<file path="config.mk">
export PLATFORM = ihp-sg13g2
export DESIGN_NAME = hazard_ctrl
export DESIGN_NICKNAME = d
export VERILOG_FILES = /design/src/rtl/hazard_ctrl.sv
export SDC_FILE = /design/constraint.sdc
export NUM_CORES = 1
export LEC_CHECK = 0
export BUFFER_PORTS_ARGS = -buffer_cell sg13g2_buf_2
export CAP_MARGIN = 30
export CORE_AREA = 18 18 81 84
export DETAILED_ROUTE_END_ITERATION = 8
export DIE_AREA = 0 0 99 102
export PLACE_DENSITY = 0.77
export SYNTH_ARGS = -nofsm -noshare
export SYNTH_HDL_FRONTEND = slang
export SYNTH_SLANG_ARGS = --single-unit
</file>
<file path="constraint.sdc">
create_clock -name clk_i -period 1.9 [get_ports clk_i]
set_clock_uncertainty 0.05 [all_clocks]
set_input_delay 0.38 -clock clk_i [delete_from_list [all_inputs] [get_ports clk_i]]
set_output_delay 0.38 -clock clk_i [all_outputs]
set_load 0.03 [all_outputs]
</file>
<file path="src/rtl/hazard_ctrl.sv">
// hazard_ctrl - pipeline sequencer for the 5-stage core.
//
// Watches for load-use hazards, taken branches/jumps and instruction/data memory
// stalls. From these it drives the PC write enable, the IF_ID hold and flush, the
// ID/EX bubble insert and a global pipeline freeze. When several events occur in
// the same cycle, they are resolved in this fixed order:
// memory hold > load-use stall > branch flush.
//
// Parameters
//   LOAD_STALL_CYCLES  bubbles inserted per load-use hazard (>=1)
//   CNT_W              width of the performance counters
//
// Ports
//   clk_i, rst_i                 clock; synchronous active-high reset
//   id_rs_i, id_rt_i             source register fields of the instruction in ID
//   ex_memread_i, ex_rt_i        load in EX and its destination register
//   branch_taken_i               branch/jump resolved taken in ID
//   imem_stall_i, dmem_stall_i   memory busy flags
//   pc_write_o                   PC update enable
//   ifid_hazard_o                IF_ID keeps its contents
//   ifid_flush_o                 IF_ID loads zeros
//   idex_bubble_o                zero the ID/EX control fields
//   pipe_hold_o                  freeze all pipeline registers
//   state_o                      current FSM state (debug)
//   stall_cnt_o, flush_cnt_o     performance counters
//
// Build option
//   HAZARD_PERF_CNT_EN  When this macro is defined, stall_cnt_o and flush_cnt_o
//                       count the cycles with pc_write_o=0 and with
//                       ifid_flush_o=1, respectively. When it is undefined, both
//                       outputs are tied to zero.
//
// state   | meaning
// S_RUN   | normal issue; detects hazards, branches and memory stalls
// S_STALL | extra load-use bubbles remaining (LOAD_STALL_CYCLES > 1)
// S_HOLD  | pipeline frozen on a memory stall; resumes into ret_state
module hazard_ctrl #(
  parameter int LOAD_STALL_CYCLES = 1,
  parameter int CNT_W             = 32
) (
  input  logic             clk_i,
  input  logic             rst_i,
  input  logic [4:0]       id_rs_i,
  input  logic [4:0]       id_rt_i,
  input  logic             ex_memread_i,
  input  logic [4:0]       ex_rt_i,
  input  logic             branch_taken_i,
  input  logic             imem_stall_i,
  input  logic             dmem_stall_i,
  output logic             pc_write_o,
  output logic             ifid_hazard_o,
  output logic             ifid_flush_o,
  output logic             idex_bubble_o,
  output logic             pipe_hold_o,
  output logic [1:0]       state_o,
  output logic [CNT_W-1:0] stall_cnt_o,
  output logic [CNT_W-1:0] flush_cnt_o
);

  localparam int BW = $clog2(LOAD_STALL_CYCLES + 1);
  localparam logic [BW-1:0] BCNT_INIT = BW'(LOAD_STALL_CYCLES - 1);
  localparam logic [BW-1:0] BCNT_ONE  = BW'(1);

  typedef enum logic [1:0] {
    S_RUN   = 2'd0,
    S_STALL = 2'd1,
    S_HOLD  = 2'd2
  } state_t;

  state_t        r_state, w_state_nx;
  state_t        r_ret_state, w_ret_state_nx;
  state_t        w_act_state;
  logic [BW-1:0] r_bcnt, w_bcnt_nx;
  logic          r_flush_pend, w_flush_pend_nx;
  logic          w_load_use;
  logic          w_mem_busy;

  assign w_load_use = ex_memread_i && (ex_rt_i != 5'd0) &&
                      ((ex_rt_i == id_rs_i) || (ex_rt_i == id_rt_i));
  assign w_mem_busy = imem_stall_i | dmem_stall_i;

  // When a hold releases, the state we froze in is evaluated in the same cycle,
  // so the resume costs no extra cycle.
  always_comb begin
    w_act_state = r_state;
    if (r_state == S_HOLD && !w_mem_busy) begin
      w_act_state = r_ret_state;
    end
  end

  always_comb begin
    pc_write_o      = 1'b0;
    ifid_hazard_o   = 1'b0;
    ifid_flush_o    = 1'b0;
    idex_bubble_o   = 1'b0;
    pipe_hold_o     = 1'b0;
    w_state_nx      = r_state;
    w_ret_state_nx  = r_ret_state;
    w_bcnt_nx       = r_bcnt;
    w_flush_pend_nx = 1'b0;

    case (w_act_state)
      S_HOLD: begin
        pipe_hold_o     = 1'b1;
        w_flush_pend_nx = r_flush_pend | branch_taken_i;
      end

      S_STALL: begin
        if (w_mem_busy) begin
          pipe_hold_o    = 1'b1;
          w_ret_state_nx = S_STALL;
          w_state_nx     = S_HOLD;
        end else begin
          ifid_hazard_o = 1'b1;
          idex_bubble_o = 1'b1;
          w_bcnt_nx     = r_bcnt - BCNT_ONE;
          w_state_nx    = (r_bcnt == BCNT_ONE) ? S_RUN : S_STALL;
        end
      end

      // S_RUN and the unused encoding 3
      default: begin
        w_state_nx = S_RUN;
        if (w_mem_busy) begin
          pipe_hold_o     = 1'b1;
          w_ret_state_nx  = S_RUN;
          w_flush_pend_nx = branch_taken_i;
          w_state_nx      = S_HOLD;
        end else if (r_state == S_HOLD && r_flush_pend) begin
          // A branch taken during the freeze must still redirect fetch.
          pc_write_o   = 1'b1;
          ifid_flush_o = 1'b1;
        end else if (w_load_use) begin
          ifid_hazard_o = 1'b1;
          idex_bubble_o = 1'b1;
          if (LOAD_STALL_CYCLES > 1) begin
            w_bcnt_nx  = BCNT_INIT;
            w_state_nx = S_STALL;
          end
        end else if (branch_taken_i) begin
          pc_write_o   = 1'b1;
          ifid_flush_o = 1'b1;
        end else begin
          pc_write_o = 1'b1;
        end
      end
    endcase

    if (rst_i) begin
      pc_write_o    = 1'b0;
      ifid_hazard_o = 1'b0;
      ifid_flush_o  = 1'b1;
      idex_bubble_o = 1'b1;
      pipe_hold_o   = 1'b0;
    end
  end

  always_ff @(posedge clk_i) begin
    if (rst_i) begin
      r_state      <= S_RUN;
      r_ret_state  <= S_RUN;
      r_bcnt       <= '0;
      r_flush_pend <= 1'b0;
    end else begin
      r_state      <= w_state_nx;
      r_ret_state  <= w_ret_state_nx;
      r_bcnt       <= w_bcnt_nx;
      r_flush_pend <= w_flush_pend_nx;
    end
  end

  assign state_o = r_state;

`ifdef HAZARD_PERF_CNT_EN
  logic [CNT_W-1:0] r_stall_cnt;
  logic [CNT_W-1:0] r_flush_cnt;

  always_ff @(posedge clk_i) begin
    if (rst_i) begin
      r_stall_cnt <= '0;
      r_flush_cnt <= '0;
    end else begin
      if (!pc_write_o) r_stall_cnt <= r_stall_cnt + CNT_W'(1);
      if (ifid_flush_o) r_flush_cnt <= r_flush_cnt + CNT_W'(1);
    end
  end

  assign stall_cnt_o = r_stall_cnt;
  assign flush_cnt_o = r_flush_cnt;
`else
  assign stall_cnt_o = '0;
  assign flush_cnt_o = '0;
`endif

endmodule

</file>
==> reports/qor.tcl <==
set qor(cts_tree) {done}
set qor(crit_start) {ex_rt_i[4]}
set qor(h-tree-depth) 1
set qor(post_cts_resized) 0
set qor(timing.final.setup_violations) 0
set qor(layout-drive-gt1-share_pct) 20.1
set qor(syn2layout_area_growth_pct) 24.2
set qor(rsz0062_at_grt) {no}
set qor(critPathTopFamily) {compound AO/OA/AOI/OAI gates}
set qor(post-cts-setup-buffer-count) 0
set qor(finalCritPeriodShare_pct) 85.3
set qor(crit_type) {primary input to output pin}
set qor(max-vdd-ir-drop_uv) 1790
set qor(p_per_area_nw_per_um2) 219
set qor(start_kind) {primary input}
set qor(pre_cts_slack_ns) 0.278
set qor(ys_ff_latch) 5
set qor(power.static_leakage_uw) 0.154
set qor(route.detailed.vias_per_inst) 3.50
set qor(worst-path-max-fanout) 3
set qor(max_cap_violations) 0
set qor(worst-r2r-setup-slack_ns) 1.03
set qor(critical-path-top-cell-by-count) {buf_2}
set qor(hpwlAfterDp_mm) 3.06
set qor(endpoint) {idex_bubble_o}
set qor(most_used_flip_flop_cell_after_synthesis) {dfrbpq_1}
set qor(netlist_instances) 124
set qor(timing.fmax_ghz) 0.617
set qor(synth.largest_area_cell) {buf_1}
set qor(worst_slew_margin_rel_pct) 93.0
set qor(critPathArrivalTime_ns) 1.19
set qor(cts_root_buffer) {buf_2}
set qor(global_route_wire_length_before_repair_mm) 4.69
set qor(final_hold_viol_count) 0
set qor(gr-total-overflow) 0
set qor(drv_fanout) 0
set qor(rr_startpoint) {state_o[0]$_SDFFE_PP0N_}
set qor(cts_inserted_buffers) 3
set qor(worst_skew_pair.late_latency_ns) 0.14
set qor(place.port_buffers) 27
set qor(cp_cell_sequence) {buf_2, xor2_1, nor3_2, a22oi_1, o21ai_1, a21o_1, buf_2}
set qor(taps) 0
set qor(drt-total-wl_mm) 3.30
set qor(category_of_the_worst_setup_path_capture_point) {output pin}
set qor(syn-mean-instance-area_um2) 10.2
set qor(routability_cong) 0.552
set qor(total_die_area_um2) 10100
set qor(clk_transition_reported_paths_ns) 0.04
set qor(outcome) {finished clean}
set qor(layout.nets) 181
set qor(yosysWarningCount) 1
set qor(top_level_ports) 92
set qor(synth_top_area_share_pct) 36.7
set qor(synth-seq-area-share_pct) 19.4
set qor(wl_metal2_mm) 1.95
set qor(placeable_core_area_um2) 4010
set qor(yosysMostFrequentCell) {buf_1}
set qor(fin_tns_setup_ns) 0
set qor(rr_worst_depth) 5
set qor(synth_common_cells) {buf_1, xor2_1, nor2_1, nor2b_1}
set qor(maximum_number_of_pins_on_one_net_before_global_route_repair) 9
set qor(synth.cell_area_um2) 1260
set qor(timing.final.crit_period_ns) 1.62
set qor(hp-class) {flop to flop}
set qor(rows) 17
set qor(crit_path_top_delay_cell) {o21ai_1}
set qor(die_w_um) 99
set qor(metal4_length_um) 3
set qor(detailroute.via_count) 557
set qor(track_usage_pct) 4.46
set qor(insertedDiodeCount) 0
set qor(initial_utilization_pct) 31.5
set qor(antenna_violations_before_repair) 0
set qor(cpPeakStageDelay_ns) 0.17
set qor(holdBufCountCts) 0
set qor(timing.final.ws_setup_ns) 0.279
set qor(cts.path.max_buffers) 2
set qor(detail-route-antenna-nets) 0
set qor(cp_num_buf_inv) 2
set qor(drc) 0
set qor(die_y_um) 102
set qor(timing.rr.end) {r_bcnt$_SDFFE_PP0P_}
set qor(drtIter0Drc) 24
set qor(worst_slew_pin_slew_ns) 0.175
set qor(worst-endpoint-required_ns) 1.47
set qor(netlist-cell-type-count) 20
set qor(final.fill_count) 275
set qor(metal3_wirelength_mm) 1.35
set qor(synth.top_cells.by_area) {buf_1, dfrbpq_1, xor2_1, nor2b_1, nor2_1}
set qor(post_drt_wl_per_cell_um) 20.8
set qor(worstSetupPathDepth) 7
set qor(tritoncts_num_sinks) 5
set qor(first_global_vias) 601
set qor(detail_route.first_pass.iterations) 4
set qor(finalMaxSlewViolations) 0
-- cell usage in the layout (no fill, tap or decap), drive strengths merged --
cell type,count
xnor2,1
xor2,10
nand3b,1
a21oi,3
nor4,1
tielo,64
a221oi,1
o21ai,5
buf,31
nor3,4
nand2b,1
nor2,8
and2,2
nor2b,8
a21o,1
tiehi,5
a22oi,2
dfrbpq,5
inv,6
-- registers in the layout, summed over array words and instances, names as in the netlist --
signal,flops
state_o,2
r_ret_state,1
r_bcnt,1
r_flush_pend,1
-- worst register-to-register path, delay by kind of cell (launching register included) --
family          cells  stage delay [ns]
xor+xnor            1             0.10
flops               1             0.24
simple gates        3             0.28
compound gates      1             0.08
-- stage by stage --
step	instance area [um2]	hold slack (ns)	util (%)	power, uW	cells
finish	1570	0.270	39.2	344	159
global route	1570	0.306	39.2	361	159
CTS	1570	0.270	39.2	339	159
detailed placement	1540	0.259	38.4	281	155
global placement	1540	0.257	38.4	280	155
floorplan	1750	0.232	-	280	191
-- area by class of cell --
cell class	instances	area (um2)	share of cell area, %
flip-flops and latches	5	245	15.6
repair buffers	28	252	16.1
clock inverters	1	5.44	0.346
multi-input cells	48	513	32.7
tie cells	69	501	31.9
inverters	5	27.2	1.73
clock buffers	3	27.2	1.73
-- metal layers --
metal	track usage, %	vias up	share of wire, %
Metal1	-	329	-
Metal2	12.4	226	59
Metal3	6.09	2	41
Metal4	0	0	0.091
Metal5	0	-	0
-- power by group --
part           switching [uW]  internal [uW]
Sequential               1.75            145
Clock                    25.5           32.5
Combinational             110           29.8
Total                     137            207
-- how the worst min path moves through the flow --
| stage | cells after the start | from | slack (ns) | end |
|---|---|---|---|---|
| finish | 2 | r_ret_state[0]$_SDFFE_PP0P_ | 0.27 | r_ret_state[0]$_SDFFE_PP0P_ |
| global route | 2 | r_ret_state[0]$_SDFFE_PP0P_ | 0.31 | r_ret_state[0]$_SDFFE_PP0P_ |
| floorplan | 2 | r_ret_state[0]$_SDFFE_PP0P_ | 0.23 | r_ret_state[0]$_SDFFE_PP0P_ |
| global placement | 2 | r_ret_state[0]$_SDFFE_PP0P_ | 0.26 | r_ret_state[0]$_SDFFE_PP0P_ |
| detailed placement | 2 | r_ret_state[0]$_SDFFE_PP0P_ | 0.26 | r_ret_state[0]$_SDFFE_PP0P_ |
| CTS | 2 | r_ret_state[0]$_SDFFE_PP0P_ | 0.27 | r_ret_state[0]$_SDFFE_PP0P_ |
-- kinds of logic (layout without fill, tap and decap cells) --
kind of cell | Yosys count | in the layout | synth area share (%)
other | 2 | 69 | 1.15
flip-flops | 5 | 5 | 19.4
buffers and inverters | 69 | 37 | 38.9
AND/OR/NAND/NOR | 25 | 25 | 18.4
AO/OA/AOI/OAI | 12 | 12 | 9.61
XOR/XNOR | 11 | 11 | 12.6
Power figures use the tool's default switching activity.
